File: src/rtl/mem_arbiter.sv
// -----------------------------------------------------------------------------
// mem_arbiter
//
// Shares a single-ported synchronous memory between an instruction-fetch
// requester and a data (load/store) requester. One transaction is in flight
// at a time; it walks IDLE -> ISSUE -> (WAIT) -> DONE -> IDLE. Data requests
// win ties, but once data has been granted STARVE_MAX times in a row while
// fetch was waiting, the next tie goes to fetch.
//
// Parameters
//   ADDR_W      word-address width
//   LAT         memory read latency in cycles (1..7)
//   STARVE_MAX  consecutive data grants tolerated while fetch waits (1..15)
//
// Ports
//   clk, reset            clock and synchronous active-high reset
//   if_req/if_addr        fetch request and address (held until if_ack)
//   if_ack/if_rdata       fetch completion pulse and fetched word
//   d_req/d_we/d_addr/d_wdata  data request, direction, address, store data
//   d_ack/d_rdata         data completion pulse and load data
//   mem_en/mem_we/mem_addr/mem_wdata  memory command (one cycle in ISSUE)
//   mem_rdata             memory read data, valid LAT cycles after mem_en
//   busy                  high whenever a transaction is in progress
// -----------------------------------------------------------------------------
module mem_arbiter #(
    parameter int ADDR_W     = 5,
    parameter int LAT        = 2,
    parameter int STARVE_MAX = 4
) (
    input  logic              clk,
    input  logic              reset,
    input  logic              if_req,
    input  logic [ADDR_W-1:0] if_addr,
    output logic              if_ack,
    output logic [31:0]       if_rdata,
    input  logic              d_req,
    input  logic              d_we,
    input  logic [ADDR_W-1:0] d_addr,
    input  logic [31:0]       d_wdata,
    output logic              d_ack,
    output logic [31:0]       d_rdata,
    output logic              mem_en,
    output logic              mem_we,
    output logic [ADDR_W-1:0] mem_addr,
    output logic [31:0]       mem_wdata,
    input  logic [31:0]       mem_rdata,
    output logic              busy
);

    typedef enum logic [1:0] {
        IDLE,
        ISSUE,
        WAIT,
        DONE
    } state_t;

    localparam logic [3:0] STARVE_LIM = 4'(STARVE_MAX);
    localparam logic [2:0] WAIT_LOAD  = 3'(LAT - 1);

    state_t            state;
    state_t            state_next;
    logic              grant_data;
    logic              win_data;
    logic              lat_we;
    logic [ADDR_W-1:0] lat_addr;
    logic [31:0]       lat_wdata;
    logic [3:0]        streak;
    logic [2:0]        wait_cnt;

    // Arbitration: data wins unless fetch has been starved long enough.
    always_comb begin
        grant_data = d_req && !(if_req && (streak == STARVE_LIM));
    end

    // State register.
    always_ff @(posedge clk) begin
        if (reset) begin
            state <= IDLE;
        end else begin
            state <= state_next;
        end
    end

    // Next-state logic. Stores skip WAIT because nothing comes back.
    always_comb begin
        state_next = state;
        case (state)
            IDLE:    if (if_req || d_req) state_next = ISSUE;
            ISSUE:   state_next = (win_data && lat_we) ? DONE : WAIT;
            WAIT:    if (wait_cnt == 3'd0) state_next = DONE;
            DONE:    state_next = IDLE;
            default: state_next = IDLE;
        endcase
    end

    // Request latching, starvation tracking, latency counting and read-data
    // capture. A reset mid-transaction simply drops everything, so the
    // returning memory word is never captured.
    always_ff @(posedge clk) begin
        if (reset) begin
            win_data  <= 1'b0;
            lat_we    <= 1'b0;
            lat_addr  <= '0;
            lat_wdata <= '0;
            streak    <= 4'd0;
            wait_cnt  <= 3'd0;
            if_rdata  <= 32'd0;
            d_rdata   <= 32'd0;
        end else begin
            case (state)
                IDLE: begin
                    if (if_req || d_req) begin
                        win_data <= grant_data;
                        if (grant_data) begin
                            lat_we    <= d_we;
                            lat_addr  <= d_addr;
                            lat_wdata <= d_wdata;
                            if (if_req && (streak < STARVE_LIM)) begin
                                streak <= streak + 4'd1;
                            end
                        end else begin
                            lat_we    <= 1'b0;
                            lat_addr  <= if_addr;
                            lat_wdata <= 32'd0;
                            streak    <= 4'd0;
                        end
                    end
                end
                ISSUE: begin
                    wait_cnt <= WAIT_LOAD;
                end
                WAIT: begin
                    if (wait_cnt == 3'd0) begin
                        if (win_data) begin
                            d_rdata <= mem_rdata;
                        end else begin
                            if_rdata <= mem_rdata;
                        end
                    end else begin
                        wait_cnt <= wait_cnt - 3'd1;
                    end
                end
                default: begin
                end
            endcase
        end
    end

    // Outputs decoded from registered state and latched request fields.
    assign mem_en    = (state == ISSUE);
    assign mem_we    = (state == ISSUE) && lat_we;
    assign mem_addr  = lat_addr;
    assign mem_wdata = lat_wdata;
    assign if_ack    = (state == DONE) && !win_data;
    assign d_ack     = (state == DONE) && win_data;
    assign busy      = (state != IDLE);

endmodule

File: config.mk
export PLATFORM = asap7
export DESIGN_NAME = mem_arbiter
export DESIGN_NICKNAME = d
export VERILOG_FILES = /design/src/rtl/mem_arbiter.sv
export SDC_FILE = /design/constraint.sdc
export NUM_CORES = 1
export LEC_CHECK = 0
export BUFFER_PORTS_ARGS = -buffer_cell BUFx2_ASAP7_75t_R
export CAP_MARGIN = 15
export CORE_ASPECT_RATIO = 0.6
export CORE_MARGIN = 1.2
export CORE_UTILIZATION = 33
export CORNER = TC
export CTS_BUF_LIST = BUFx16f_ASAP7_75t_R
export DETAILED_ROUTE_END_ITERATION = 10
export PLACE_DENSITY_LB_ADDON = 0.08
export REMOVE_ABC_BUFFERS = 1
export SETUP_SLACK_MARGIN = 5.0
export SLEW_MARGIN = 10
export SYNTH_ARGS = -nofsm -noshare
export SYNTH_HDL_FRONTEND = slang
export SYNTH_SLANG_ARGS = --single-unit
File: constraint.sdc
# times in ps, capacitances in fF
create_clock -name clk -period 390 [get_ports clk]
set_input_delay 39 -clock clk [delete_from_list [all_inputs] [get_ports clk]]
set_output_delay 39 -clock clk [all_outputs]
set_load 1 [all_outputs]
File: asap7_excerpts/config.mk
# From asap7/config.mk (excerpt)
# The design's config.mk overrides what is set with ?=.
export DONT_USE_CELLS          = *x1p*_ASAP7* *xp*_ASAP7*
export DONT_USE_CELLS          += SDF* ICG*
export MIN_ROUTING_LAYER       ?= M2
export MIN_CLK_ROUTING_LAYER   ?= M4
export MAX_ROUTING_LAYER       ?= M7
File: asap7_excerpts/tech.lef
# From asap7/lef/asap7_tech_1x_201209.lef (excerpt)
LAYER M1
  TYPE ROUTING ;
  DIRECTION VERTICAL ;
  PITCH 0.036 ;
  WIDTH 0.018 ;
END M1
LAYER M2
  TYPE ROUTING ;
  DIRECTION HORIZONTAL ;
  WIDTH 0.018 ;
  PITCH 0.045 0.036 ;
END M2
LAYER M3
  TYPE ROUTING ;
  DIRECTION VERTICAL ;
  PITCH 0.036 ;
  WIDTH 0.018 ;
END M3
LAYER M4
  TYPE ROUTING ;
  DIRECTION HORIZONTAL ;
  PITCH 0.048 ;
  WIDTH 0.024 ;
END M4
LAYER M5
  TYPE ROUTING ;
  DIRECTION VERTICAL ;
  PITCH 0.048 ;
  WIDTH 0.024 ;
END M5
LAYER M6
  TYPE ROUTING ;
  DIRECTION HORIZONTAL ;
  PITCH 0.064 ;
  WIDTH 0.032 ;
END M6
LAYER M7
  TYPE ROUTING ;
  DIRECTION VERTICAL ;
  PITCH 0.064 ;
  WIDTH 0.032 ;
  TYPE ROUTING ;
  DIRECTION VERTICAL ;
END M7
# From asap7/lef/asap7sc7p5t_28_R_1x_220121a.lef (excerpt)
SITE asap7sc7p5t
  CLASS CORE ;
  SIZE 0.054 BY 0.270 ;
END asap7sc7p5t
File: asap7_excerpts/setRC.tcl
# From asap7/setRC.tcl (excerpt)
# kohm/um and fF/um, for estimates until the routed wires are extracted.
set_layer_rc -layer M2 -resistance 4.62311E-02 -capacitance 1.84542E-01
set_layer_rc -layer M3 -resistance 3.63251E-02 -capacitance 1.53955E-01
set_layer_rc -layer M4 -resistance 2.03083E-02 -capacitance 1.89434E-01
set_layer_rc -layer M5 -resistance 1.93005E-02 -capacitance 1.71593E-01
set_layer_rc -layer M6 -resistance 1.18619E-02 -capacitance 1.76146E-01
set_layer_rc -layer M7 -resistance 1.25311E-02 -capacitance 1.47030E-01
set_wire_rc -signal -resistance 3.23151E-02 -capacitance 1.73323E-01
set_wire_rc -clock -resistance 5.13971E-02 -capacitance 1.44549E-01
File: asap7_excerpts/cells.lib
/* Excerpt of the cell library that the flow read, with its values unchanged. It holds, for a
   selection of cell families, the type with the most total area after synthesis of the first run.
   Some cells of the worst setup path after synthesis of the first run are included. Delay tables
   are given for some arcs of that path, cut to the rows and columns near its slews and loads. Of an
   arc's conditions, only those that set its delay on the path are kept. Units and nominal
   conditions, the same in each file, are given once. Other cells, attributes and tables are
   omitted. */
/* asap7/lib/NLDM/asap7sc7p5t_INVBUF_RVT_TT_nldm_220122.lib.gz */
library (asap7sc7p5t_INVBUF_RVT_TT_nldm_211120) {
  delay_model : table_lookup;
  capacitive_load_unit (1,ff);
  leakage_power_unit : "1pW";
  time_unit : "1ps";
  voltage_unit : "1V";
  input_threshold_pct_fall : 50;
  input_threshold_pct_rise : 50;
  nom_temperature : 25;
  nom_voltage : 0.7;
  output_threshold_pct_fall : 50;
  output_threshold_pct_rise : 50;
  slew_lower_threshold_pct_fall : 10;
  slew_lower_threshold_pct_rise : 10;
  slew_upper_threshold_pct_fall : 90;
  slew_upper_threshold_pct_rise : 90;
  operating_conditions (PVT_0P7V_25C) {
    process : 1;
    temperature : 25;
    voltage : 0.7;
  }
  lu_table_template (delay_template_7x7_x1) {
    variable_1 : input_net_transition;
    variable_2 : total_output_net_capacitance;
  }
  cell (BUFx12f_ASAP7_75t_R) {
    area : 0.26244;
    pin (Y) {
      direction : output;
      function : "A";
      max_capacitance : 368.64;
      timing () {
        related_pin : "A";
        timing_sense : positive_unate;
        timing_type : combinational;
        cell_fall (delay_template_7x7_x1) {
          index_1 ("20, 40");
          index_2 ("5.76, 11.52, 23.04");
          values ( \
            "21.6225, 23.9807, 27.9103", \
            "27.5888, 30.0249, 34.0631" \
          );
        }
      }
    }
    pin (A) {
      direction : input;
      capacitance : 2.34288;
    }
  }
  cell (BUFx6f_ASAP7_75t_R) {
    area : 0.1458;
    pin (Y) {
      direction : output;
      function : "A";
      max_capacitance : 184.32;
      timing () {
        related_pin : "A";
        timing_sense : positive_unate;
        timing_type : combinational;
        cell_fall (delay_template_7x7_x1) {
          index_1 ("5, 10, 20");
          index_2 ("11.52, 23.04");
          values ( \
            "21.8641, 28.5753", \
            "23.7036, 30.4251", \
            "27.2467, 33.9522" \
          );
        }
      }
    }
    pin (A) {
      direction : input;
      capacitance : 1.20287;
    }
  }
  cell (INVx1_ASAP7_75t_R) {
    area : 0.04374;
    leakage_power () {
      value : 51.1588;
    }
    pin (Y) {
      direction : output;
      function : "!A";
      max_capacitance : 46.08;
    }
    pin (A) {
      direction : input;
      capacitance : 0.619928;
    }
  }
}
/* asap7/lib/NLDM/asap7sc7p5t_OA_RVT_TT_nldm_211120.lib.gz */
library (asap7sc7p5t_OA_RVT_TT_nldm_211120) {
  lu_table_template (delay_template_7x7_x1) {
    variable_1 : input_net_transition;
    variable_2 : total_output_net_capacitance;
  }
  cell (OA211x2_ASAP7_75t_R) {
    area : 0.11664;
    leakage_power () {
      value : 158.446;
    }
    pin (Y) {
      direction : output;
      function : "(A1 * B * C) + (A2 * B * C)";
      max_capacitance : 92.16;
      timing () {
        related_pin : "B";
        timing_sense : positive_unate;
        timing_type : combinational;
        when : "(A1 * !A2 * C)";
        cell_rise (delay_template_7x7_x1) {
          index_1 ("10, 20");
          index_2 ("1.44, 2.88");
          values ( \
            "28.1596, 32.3016", \
            "30.5514, 34.6914" \
          );
        }
      }
    }
    pin (A1) {
      direction : input;
      capacitance : 0.488092;
    }
    pin (A2) {
      direction : input;
      capacitance : 0.516908;
    }
    pin (B) {
      direction : input;
      capacitance : 0.393812;
    }
    pin (C) {
      direction : input;
      capacitance : 0.404454;
    }
  }
}
/* asap7/lib/NLDM/asap7sc7p5t_SEQ_RVT_TT_nldm_220123.lib */
library (asap7sc7p5t_SEQ_RVT_TT_nldm_220123) {
  lu_table_template (delay_template_7x7) {
    variable_1 : input_net_transition;
    variable_2 : total_output_net_capacitance;
  }
  cell (DFFHQNx1_ASAP7_75t_R) {
    area : 0.2916;
    leakage_power () {
      value : 229.737;
    }
    pin (QN) {
      direction : output;
      function : "IQN";
      max_capacitance : 46.08;
      timing () {
        related_pin : "CLK";
        timing_sense : non_unate;
        timing_type : rising_edge;
        cell_rise (delay_template_7x7) {
          index_1 ("5, 10, 20");
          index_2 ("2.88, 5.76");
          values ( \
            "59.6949, 73.0025", \
            "61.4278, 74.7336", \
            "64.6866, 77.9935" \
          );
        }
      }
    }
    pin (CLK) {
      direction : input;
      capacitance : 0.474736;
    }
    pin (D) {
      direction : input;
      capacitance : 0.558822;
    }
    ff (IQN,IQNN) {
      clocked_on : "CLK";
      next_state : "!D";
    }
  }
}
/* asap7/lib/NLDM/asap7sc7p5t_SIMPLE_RVT_TT_nldm_211120.lib.gz */
library (asap7sc7p5t_SIMPLE_RVT_TT_nldm_211120) {
  lu_table_template (delay_template_7x7_x1) {
    variable_1 : input_net_transition;
    variable_2 : total_output_net_capacitance;
  }
  cell (NAND2x1_ASAP7_75t_R) {
    area : 0.08748;
    leakage_power () {
      value : 91.2355;
    }
    pin (Y) {
      direction : output;
      function : "(!A) + (!B)";
      max_capacitance : 46.08;
    }
    pin (A) {
      direction : input;
      capacitance : 0.990183;
    }
    pin (B) {
      direction : input;
      capacitance : 0.990331;
    }
  }
  cell (NAND2x2_ASAP7_75t_R) {
    area : 0.1458;
    pin (Y) {
      direction : output;
      function : "(!A) + (!B)";
      max_capacitance : 92.16;
      timing () {
        related_pin : "B";
        timing_sense : negative_unate;
        timing_type : combinational;
        cell_fall (delay_template_7x7_x1) {
          index_1 ("20, 40, 80");
          index_2 ("1.44, 2.88");
          values ( \
            "10.3667, 13.2746", \
            "13.0418, 17.0663", \
            "16.1875, 21.5632" \
          );
        }
      }
    }
    pin (A) {
      direction : input;
      capacitance : 1.92205;
    }
    pin (B) {
      direction : input;
      capacitance : 2.03952;
    }
  }
  cell (OR5x1_ASAP7_75t_R) {
    area : 0.11664;
    pin (Y) {
      direction : output;
      function : "(A) + (B) + (C) + (D) + (E)";
      max_capacitance : 46.08;
      timing () {
        related_pin : "E";
        timing_sense : positive_unate;
        timing_type : combinational;
        cell_fall (delay_template_7x7_x1) {
          index_1 ("10, 20");
          index_2 ("0.72, 1.44");
          values ( \
            "46.5301, 51.051", \
            "48.4148, 52.9409" \
          );
        }
      }
    }
    pin (A) {
      direction : input;
      capacitance : 0.516661;
    }
    pin (B) {
      direction : input;
      capacitance : 0.469667;
    }
    pin (C) {
      direction : input;
      capacitance : 0.468006;
    }
    pin (D) {
      direction : input;
      capacitance : 0.468636;
    }
    pin (E) {
      direction : input;
      capacitance : 0.505944;
    }
  }
}
# ---- Use of the excerpt's cells after synthesis of the first run
# cell count total_area_um2
set synth_cells_by_type {}
lappend synth_cells_by_type {DFFHQNx1 112 32.659}
lappend synth_cells_by_type {OA211x2 65 7.582}
lappend synth_cells_by_type {NAND2x1 65 5.686}
lappend synth_cells_by_type {INVx1 116 5.074}
lappend synth_cells_by_type {BUFx12f 6 1.575}
lappend synth_cells_by_type {BUFx6f 7 1.021}
lappend synth_cells_by_type {OR5x1 2 0.233}
lappend synth_cells_by_type {NAND2x2 1 0.146}
lappend synth_cells_by_type {{other types (18)} 189 17.438}
lappend synth_cells_by_type {total 563 71.413}

# ---- Worst setup path after synthesis of the first run, arc by arc
# Ideal clock, no wire load.
dict set report synth_launch {
  path_type {register -> register}
  launch_clock_arrival_ps 0.0
}
# cell pins edge_in_out in_slew_ps fanout output_load_fF arc_delay_ps
set synth_path_arcs {}
lappend synth_path_arcs {DFFHQNx1 {CLK -> QN} {rise -> rise} 0.0 6 5.27 69.0}
lappend synth_path_arcs {NAND2x2 {B -> Y} {rise -> fall} 56.7 3 1.55 14.7}
lappend synth_path_arcs {OR5x1 {E -> Y} {fall -> fall} 17.8 1 1.20 51.0}
lappend synth_path_arcs {BUFx6f {A -> Y} {fall -> fall} 20.0 10 14.59 29.0}
lappend synth_path_arcs {BUFx12f {A -> Y} {fall -> fall} 21.3 10 9.90 23.7}
lappend synth_path_arcs {NAND2x1 {B -> Y} {fall -> rise} 11.4 1 0.39 9.2}
lappend synth_path_arcs {OA211x2 {B -> Y} {rise -> rise} 14.8 1 0.56 26.8}
dict set report synth_capture {
  arrival_time_ps 223.5
  required_time_ps 369.9
  setup_slack_ps 146.4
}

==> results of run 1 <==
==> stage by stage <==
stage	hold WS, ps	instances	setup TNS, ps
floorplan	33.7	523	-1024
global placement	60.1	800	0
detailed placement	61.3	800	0
CTS	5.78	815	0
global route	7.26	815	0
finish	9.54	815	0
==> logic make-up (layout without fill, tap and decap cells) <==
logic type | count (synthesis) | in the layout | synth area share (%)
AOI/OAI and AO/OA | 120 | 120 | 18.7
adders and majority gates | 1 | 1 | 0.184
buffers and inverters | 156 | 326 | 13.7
DFF | 112 | 112 | 45.7
and+or+nand+nor | 174 | 174 | 21.7
==> critical path, cell delays in order, from the launching register on <==
cell,delay [ps]
DFFHQNx1,54
BUFx3,30
NAND2x2,12
OR5x1,52
BUFx6f,41
NAND2x1,27
OA211x2,30
==> where the power goes <==
group | total [W] | switching, W | leakage, nW | internal [W]
Sequential | 0.000392 | 0.0000133 | 24.8 | 0.000379
Clock | 0.000289 | 0.000127 | 4.91 | 0.000162
Combinational | 0.000151 | 0.0000730 | 56.7 | 0.0000783
==> cells in the final DEF (no fill, tap or decap), types with 2 or more instances in the layout <==
cell type / netlist / layout
BUFx6f: 7 / 5
NAND2x1: 65 / 65
OR3x1: 14 / 14
AND4x1: 4 / 4
AND2x2: 37 / 37
INVx2: 0 / 5
AOI21x1: 3 / 3
OA21x2: 44 / 44
AO21x1: 4 / 4
BUFx3: 8 / 6
OAI21x1: 2 / 2
BUFx2: 18 / 184
OR4x1: 3 / 3
OR5x1: 2 / 2
AND3x1: 45 / 45
DFFHQNx1: 112 / 112
BUFx16f: 0 / 9
INVx1: 116 / 116
OA211x2: 65 / 65
==> synth_stat cells <==
master | n | area share, %
INVx1 | 116 | 7.1
DFFHQNx1 | 112 | 46
NAND2x1 | 65 | 8.0
OA211x2 | 65 | 11
AND3x1 | 45 | 5.5
OA21x2 | 44 | 6.3
AND2x2 | 37 | 4.5
BUFx2 | 18 | 1.8
OR3x1 | 14 | 1.7
BUFx3 | 8 | 0.98
BUFx6f | 7 | 1.4
BUFx12f | 6 | 2.2
AND4x1 | 4 | 0.57
AO21x1 | 4 | 0.49
AOI21x1 | 3 | 0.49
OR4x1 | 3 | 0.43
OAI21x1 | 2 | 0.33
OR5x1 | 2 | 0.33
AND4x2 | 1 | 0.16
AND5x1 | 1 | 0.16
AOI211x1 | 1 | 0.24
BUFx4f | 1 | 0.16
MAJx2 | 1 | 0.18
NAND2x2 | 1 | 0.20
NOR2x1 | 1 | 0.12
OAI22x1 | 1 | 0.20
==> area by class of cell <==
cell class / count / area (sq um) / area share [%]
Clock inverter: 6 / 0.350 / 0.402
Timing Repair Buffer: 195 / 14.7 / 16.9
Clock buffer: 9 / 2.89 / 3.32
Sequential cell: 112 / 32.7 / 37.5
Inverter: 116 / 5.09 / 5.85
Multi-Input combinational cell: 295 / 29.0 / 33.3
Tap cell: 82 / 2.39 / 2.75
==> sequential cells by signal (all words and copies together), names as in the netlist <==
| signal | count |
|---|---|
| d_rdata | 32 |
| if_rdata | 32 |
| lat_we | 1 |
| mem_addr | 5 |
| mem_wdata | 32 |
| state | 2 |
| streak | 4 |
| wait_cnt | 3 |
| win_data | 1 |
==> routing by layer <==
metal  vias up  wire length, microns  track usage (%)
M6           0                     0                0
M4         138                   138             3.02
M7           -                     0                0
M3         325                   724             12.1
M1        2139                     -                -
M5           0                   106             2.85
M2        2703                   695             15.6
==> final timing paths <==
| path | from | cells past startpoint | slack (ps) | endpoint |
|---|---|---|---|---|
| worst max-delay path | state[0]$_SDFFE_PP0P_ | 6 | 97 | if_rdata[22]$_SDFFE_PP0P_ |
| worst min-delay path | reset | 2 | 10 | wait_cnt[0]$_SDFFE_PP0P_ |
| worst max register to register | state[0]$_SDFFE_PP0P_ | 6 | 97 | if_rdata[22]$_SDFFE_PP0P_ |
| worst min register to register | streak[2]$_SDFFE_PP0P_ | 1 | 62 | streak[2]$_SDFFE_PP0P_ |
==> out/results.ini, run 1 <==
[run_status]
status = finished clean

[finish]
final_area_sq_um = 87.0
final_core_util_pct = 41.6
fillers = 1080
fin_nets = 808
antenna_cells = 0
drive_gt1_share_pct = 49.0
syn_to_final_growth_pct = 21.8

[setup_path]
critPathCaptureType = register
crit_required_ps = 426
cp_data_arrival_time_ps = 328
path_class = register to register
cp-start-kind = register
crit_fanout = 64

[clock_tree]
cts_tree = done
numCtsBuffers = 9
htreeDepth = 3
cts_root_buf = BUFx16f
cts_resized = 0
cts_sinks = 112
post_cts.repair.setup_buffers = 0
postCtsHoldBufs = 0
clk_latency_ps = 50
cts_buffer_depth = 2
clk_pin_slew_ps = 14

[timing]
maxSlewViolCount = 0
hold_violations = 0
worst_slack_ps = 97.5
min_period_over_period_pct = 75.0
rsz0062_at_grt = no
tightestPinTransition_ps = 158
setup_viol = 0
max_freq_ghz = 3.42
slew_headroom_pct = 50.6
layout_min_cycle_time_ps = 293
finClkSkew_ps = 4.61

[die]
dieHeight_microns = 13.8
die_area_sq_um = 295
placement_rows = 41
die_w_microns = 21.4
core_region_area_sq_um = 209
initial_core_util_pct = 34.1
ios = 185

[yosys]
yosys_warnings = 1
synth_area_sq_um = 71.4
netlist_instances = 563
synth.distinct_cells = 26
seq_area_frac_synth_pct = 45.7
synth_area_per_cell_sq_um = 0.127
ys_ff_latch = 112

[global_routing]
overflow = 0
grt_max_degree = 65
grt_use_total_pct = 6.79
grt_pass1_wl_microns = 2580
grt_pass1_vias = 5126

[place]
gp_congestion = 0.531
port-buffer-count = 184
dp_slack_ps = 114
place_hpwl_microns = 1200
placed_area_sq_um = 83.8

[power]
power.density_nw_per_um2 = 9570
p_leak_nw = 86.4
peakVddDrop_mv = 3.20
p_total_w = 0.000832

[worst_hold_path]
hold_class = primary input to register

[job]
cap_viol_max_count = 0

[route]
viasPerCell = 6.51
vias = 5305
drtIter0Drc = 67
ant_nets = 0
first_pass_iters = 4
drc = 0
wirelength_microns = 1670
wl_per_cell_microns = 2.04

Note: power is estimated with default switching activity, not from simulation.
==> inputs of run 2 (changes only) <==
==> constraint.sdc (replaced) <==
# times in ps, capacitances in fF
create_clock -name clk -period 300 [get_ports clk]
set_input_delay 30 -clock clk [delete_from_list [all_inputs] [get_ports clk]]
set_output_delay 30 -clock clk [all_outputs]
set_load 1 [all_outputs]
==> run 2 against run 1 <==
Effect of this change:
- register-to-register slack worse by 66 ps
- cell count up 0.74%
- count of clock-buffer cells in the layout unchanged
- total power up 30%
- clock power up 30%
- core utilization up 0.22 points
- first-iteration DRC count up 55%
==> out/results.ini, run 2 (synthesis results as in run 1) <==
[clock_tree]
post_cts.repair.setup_buffers = 0
numCtsBuffers = 9
htreeDepth = 3
cts_buffer_depth = 2
clk_pin_slew_ps = 14
cts_sinks = 112
cts_resized = 0
cts_tree = done
cts_root_buf = BUFx16f
clk_latency_ps = 50
postCtsHoldBufs = 1

[route]
ant_nets = 0
drc = 0
first_pass_iters = 3
wl_per_cell_microns = 2.05
drtIter0Drc = 104
vias = 5319
viasPerCell = 6.48
wirelength_microns = 1690

[finish]
antenna_cells = 0
final_area_sq_um = 87.5
final_cell_mix = 185 x BUFx2, 117 x INVx1, 112 x DFFHQNx1
fin_nets = 813
syn_to_final_growth_pct = 22.5
fillers = 1077
drive_gt1_share_pct = 49.3
final_core_util_pct = 41.8
final_common_cell = BUFx2

[power]
clockPowerShare_pct = 34.8
peakVddDrop_mv = 4.78
p_leak_nw = 87.0
power_switching_w = 0.000278
p_sw_share_pct = 25.6
power.density_nw_per_um2 = 12400
p_int_w = 0.000807
p_comb_share_pct = 18.1
seqPwrFrac_pct = 47.1

[setup_path]
crit_fanout = 43
startpoint = wait_cnt[0]$_SDFFE_PP0P_
crit_required_ps = 336
path_cells = NAND2x2, OR5x1, BUFx6f, NAND2x1, OA211x2
cp_data_arrival_time_ps = 305
critPathCaptureType = register
path_class = register to register
cp-start-kind = register
r2r-end = if_rdata[16]$_SDFFE_PP0P_
critPathMaxStageDelay_ps = 75
reg2reg_depth = 5
timing.rr.start = wait_cnt[0]$_SDFFE_PP0P_
critPathSlowestCell = DFFHQNx1
rrSetupSlack_ps = 31

[die]
initial_core_util_pct = 34.1
die_w_microns = 21.4
core_region_area_sq_um = 209
placement_rows = 41
ios = 185
die_area_sq_um = 295
dieHeight_microns = 13.8

[worst_hold_path]
holdPathEnd = d_rdata[18]$_SDFFE_PP0P_
min_path_cells = 2
hold_path.startpoint = mem_rdata[18]
hold_class = primary input to register

[global_routing]
overflow = 0
grt_pass1_wl_microns = 2650
grt_max_degree = 49
grt_use_total_pct = 6.98
grt_pass1_vias = 5152

[timing]
rsz0062_at_grt = no
hold_violations = 0
setup_viol = 0
max_freq_ghz = 3.72
tightestPinTransition_ps = 122
min_period_over_period_pct = 89.5
slew_headroom_pct = 61.8
layout_min_cycle_time_ps = 269
finClkSkew_ps = 3.82
maxSlewViolCount = 0

[place]
place_hpwl_microns = 1250
gp_congestion = 0.532
port-buffer-count = 184
placed_area_sq_um = 84.1

[job]
cap_viol_max_count = 0

[run_status]
status = finished clean

==> run 2: cell types whose count changed in the layout (fill, tap and decap cells not counted), sizes merged <==
cell	before	now
BUF	204	209
INV	122	123
==> run 2: per-layer routing <==
layer	vias to the layer above	wire (microns)	global-route usage, %
M7	-	0	0
M6	0	0	0
M5	0	111	2.92
M4	142	145	3.22
M3	310	707	12.2
M2	2717	723	16.2
M1	2150	-	-
==> run 2: how the worst max path moves through the flow <==
stage	end	slack, ps	cells after the start
global placement	d_rdata[5]$_SDFFE_PP0P_	42	5
global route	if_rdata[22]$_SDFFE_PP0P_	24	5
finish	if_rdata[16]$_SDFFE_PP0P_	31	5
floorplan	d_rdata[0]$_SDFFE_PP0P_	-106	3
detailed placement	d_rdata[13]$_SDFFE_PP0P_	37	5
CTS	d_rdata[22]$_SDFFE_PP0P_	40	5
==> run 2: layout make-up <==
type                            count  area, sq um  area share (%)
Clock buffer                        9         2.89            3.30
Clock inverter                      7        0.394           0.450
Inverter                          116         5.09            5.82
Multi-Input combinational cell    295         29.0            33.1
Sequential cell                   112         32.7            37.3
Tap cell                           82         2.39            2.73
Timing Repair Buffer              200         15.1            17.3
==> run 2: critical path, delay by kind of cell (launching register included) <==
family                 cells  cell delay (ps)
flip-flops                 1               75
AND/OR/NAND/NOR            3               95
AO/OA/AOI/OAI              1               29
buffers and inverters      1               35
==> run 2: power by group through the flow <==
stage	logic, W	registers, W	clock network, W
3_3_place_gp	0.000198	0.000523	0
4_1_cts	0.000200	0.000512	0.000385
2_1_floorplan	0.000127	0.000522	0
3_5_place_dp	0.000198	0.000523	0
5_1_grt	0.000209	0.000512	0.000398
6_report	0.000197	0.000511	0.000377
==> run 2: through the flow <==
stage / hold slack, ps / setup TNS [ps] / setup WS (ps) / instances / power, W
6_report: 13.5 / 0 / 31.4 / 821 / 0.00109
5_1_grt: 11.2 / 0 / 24.3 / 821 / 0.00112
4_1_cts: 10.6 / 0 / 39.7 / 821 / 0.00110
3_5_place_dp: 51.0 / 0 / 37.4 / 804 / 0.000722
3_3_place_gp: 51.1 / 0 / 42.0 / 804 / 0.000721
2_1_floorplan: 24.7 / -7745 / -106 / 523 / 0.000649
==> inputs of run 3 (changes only) <==
--- a/config.mk
+++ b/config.mk
@@ -9,10 +9,11 @@
 export CAP_MARGIN = 15
 export CORE_ASPECT_RATIO = 0.6
 export CORE_MARGIN = 1.2
-export CORE_UTILIZATION = 33
+export CORE_UTILIZATION = 53
 export CORNER = TC
-export CTS_BUF_LIST = BUFx16f_ASAP7_75t_R
+export CTS_BUF_LIST = BUFx8_ASAP7_75t_R
 export DETAILED_ROUTE_END_ITERATION = 10
+export HOLD_SLACK_MARGIN = 8.0
 export PLACE_DENSITY_LB_ADDON = 0.08
 export REMOVE_ABC_BUFFERS = 1
 export SETUP_SLACK_MARGIN = 5.0
==> run 3 against run 2 <==
Effect of this change:
- wire length shrank 5.9%
- via count up 5.3%
- core utilization rose by 28 points
- clock skew is 1.3 ps higher
- clock power fell by 26%
- first-iteration DRC count up 94%
- die area fell by 33%
- count of clock-buffer cells in the layout stayed put
- register-to-register slack worse by 17 ps
- non-clock buffer count increased by 57
- worst hold slack worse by 6.1 ps
- flip-flop and latch count is the same
==> out/results.ini, run 3 (synthesis results as in run 1) <==
[setup_path]
critPathCaptureType = register
crit_fanout = 64
crit_required_ps = 344
cp_data_arrival_time_ps = 329
cp-start-kind = register
path_class = register to register
reg2reg_depth = 5

[finish]
syn_to_final_growth_pct = 26.7
final_cell_mix = 247 x BUFx2, 116 x INVx1, 112 x DFFHQNx1
final_common_cell = BUFx2
stdcell_count = 860
drive_gt1_share_pct = 53.0
fillers = 663
final_area_sq_um = 90.5
multi_input_area_sq_um = 29.0
antenna_cells = 0
ff_latch_area_sq_um = 32.7
fin_nets = 870

[timing]
hold_violations = 0
tightestPinTransition_ps = 131
worst_slack_ps = 14.7
setup_viol = 0
layout_min_cycle_time_ps = 285
tns_ps = 0
fin_hold_ws_ps = 7.45
max_freq_ghz = 3.51
rsz0062_at_grt = no
finClkSkew_ps = 5.15
slew_headroom_pct = 58.9
min_period_over_period_pct = 95.1
maxSlewViolCount = 0

[clock_tree]
numCtsBuffers = 9
clk_pin_slew_ps = 25
cts_resized = 0
post_cts.repair.setup_buffers = 0
postCtsHoldBufs = 48
cts_sinks = 112
cts_tree = done
clk_latency_ps = 58
cts_buffer_depth = 2
htreeDepth = 3
cts_root_buf = BUFx8

[die]
core_region_area_sq_um = 129
initial_core_util_pct = 55.5
placement_rows = 32
ios = 185
die_area_sq_um = 198
dieHeight_microns = 11.4
die_w_microns = 17.4

[power]
p_leak_nw = 88.8
peakVddDrop_mv = 4.24
power.density_nw_per_um2 = 10900

[global_routing]
use_m2_pct = 22.9
overflow = 0
grt_max_degree = 65
grt_pass1_wl_microns = 2480
use_m4_pct = 4.45
m3_usage_pct = 17.1
grt_pass1_vias = 5221
grt_use_total_pct = 9.66
top_usage_layer = M2

[route]
vias = 5599
viasPerCell = 6.51
ant_nets = 0
wl_per_cell_microns = 1.85
wirelength_microns = 1590
first_pass_iters = 6
drtIter0Drc = 202
drc = 0

[run_status]
status = finished clean

[place]
dp_slack_ps = 19.0
placed_area_sq_um = 83.3
port-buffer-count = 184
dp.cells = 781
gp_congestion = 0.524
place_hpwl_microns = 1130

[job]
cap_viol_max_count = 0

[worst_hold_path]
min_path_cells = 3
hold_class = primary input to register

[run 3: cell count changes in the layout (fill, tap and decap cells not counted), moves of 2 or more]
cell / delta
INVx6: +2
CKINVDCx5p33: +2
BUFx8: +9
BUFx2: +62
INVx2: -3
BUFx16f: -9
BUFx3: -7
BUFx6f: +2
[run 3: cell type report]
class | count | share of cell area, %
flip-flops and latches | 112 | 36.1
multi-input cells | 295 | 32.0
repair buffers | 257 | 21.3
inverters | 116 | 5.62
well taps | 64 | 2.06
clock buffers | 9 | 1.74
clock inverters | 7 | 1.19
[run 3: power by group]
part / switching (W) / internal, W
clock network: 0.000161 / 0.000116
registers: 0.0000189 / 0.000486
logic: 0.0000964 / 0.000111
total: 0.000277 / 0.000714
[run 3: worst paths after layout]
check	startpoint	slack, ps	to
worst max register to register	state[0]$_SDFFE_PP0P_	15	d_rdata[30]$_SDFFE_PP0P_
worst max-delay path	state[0]$_SDFFE_PP0P_	15	d_rdata[30]$_SDFFE_PP0P_
worst min register to register	streak[2]$_SDFFE_PP0P_	67	streak[2]$_SDFFE_PP0P_
worst min-delay path	d_wdata[1]	7	mem_wdata[1]$_SDFFE_PP0P_
[run 3: per-stage QoR]
stage	total power [W]	utilization (%)
2_1_floorplan	0.000649	-
3_3_place_gp	0.000715	64.7
3_5_place_dp	0.000717	64.7
4_1_cts	0.000991	69.4
5_1_grt	0.00102	70.3
6_report	0.000991	70.3
[run 3: critical path, cell delays in order (launching register included)]
cell      delay [ps]
DFFHQNx1          87
NAND2x2           18
OR5x1             53
BUFx6f            41
NAND2x1           25
OA211x2           30
[run 3: layer usage]
layer	share of wire [%]	routed length, microns
M5	5.3	84
M6	0	0
M2	40	634
M7	0	0
M3	43	680
M4	12	188
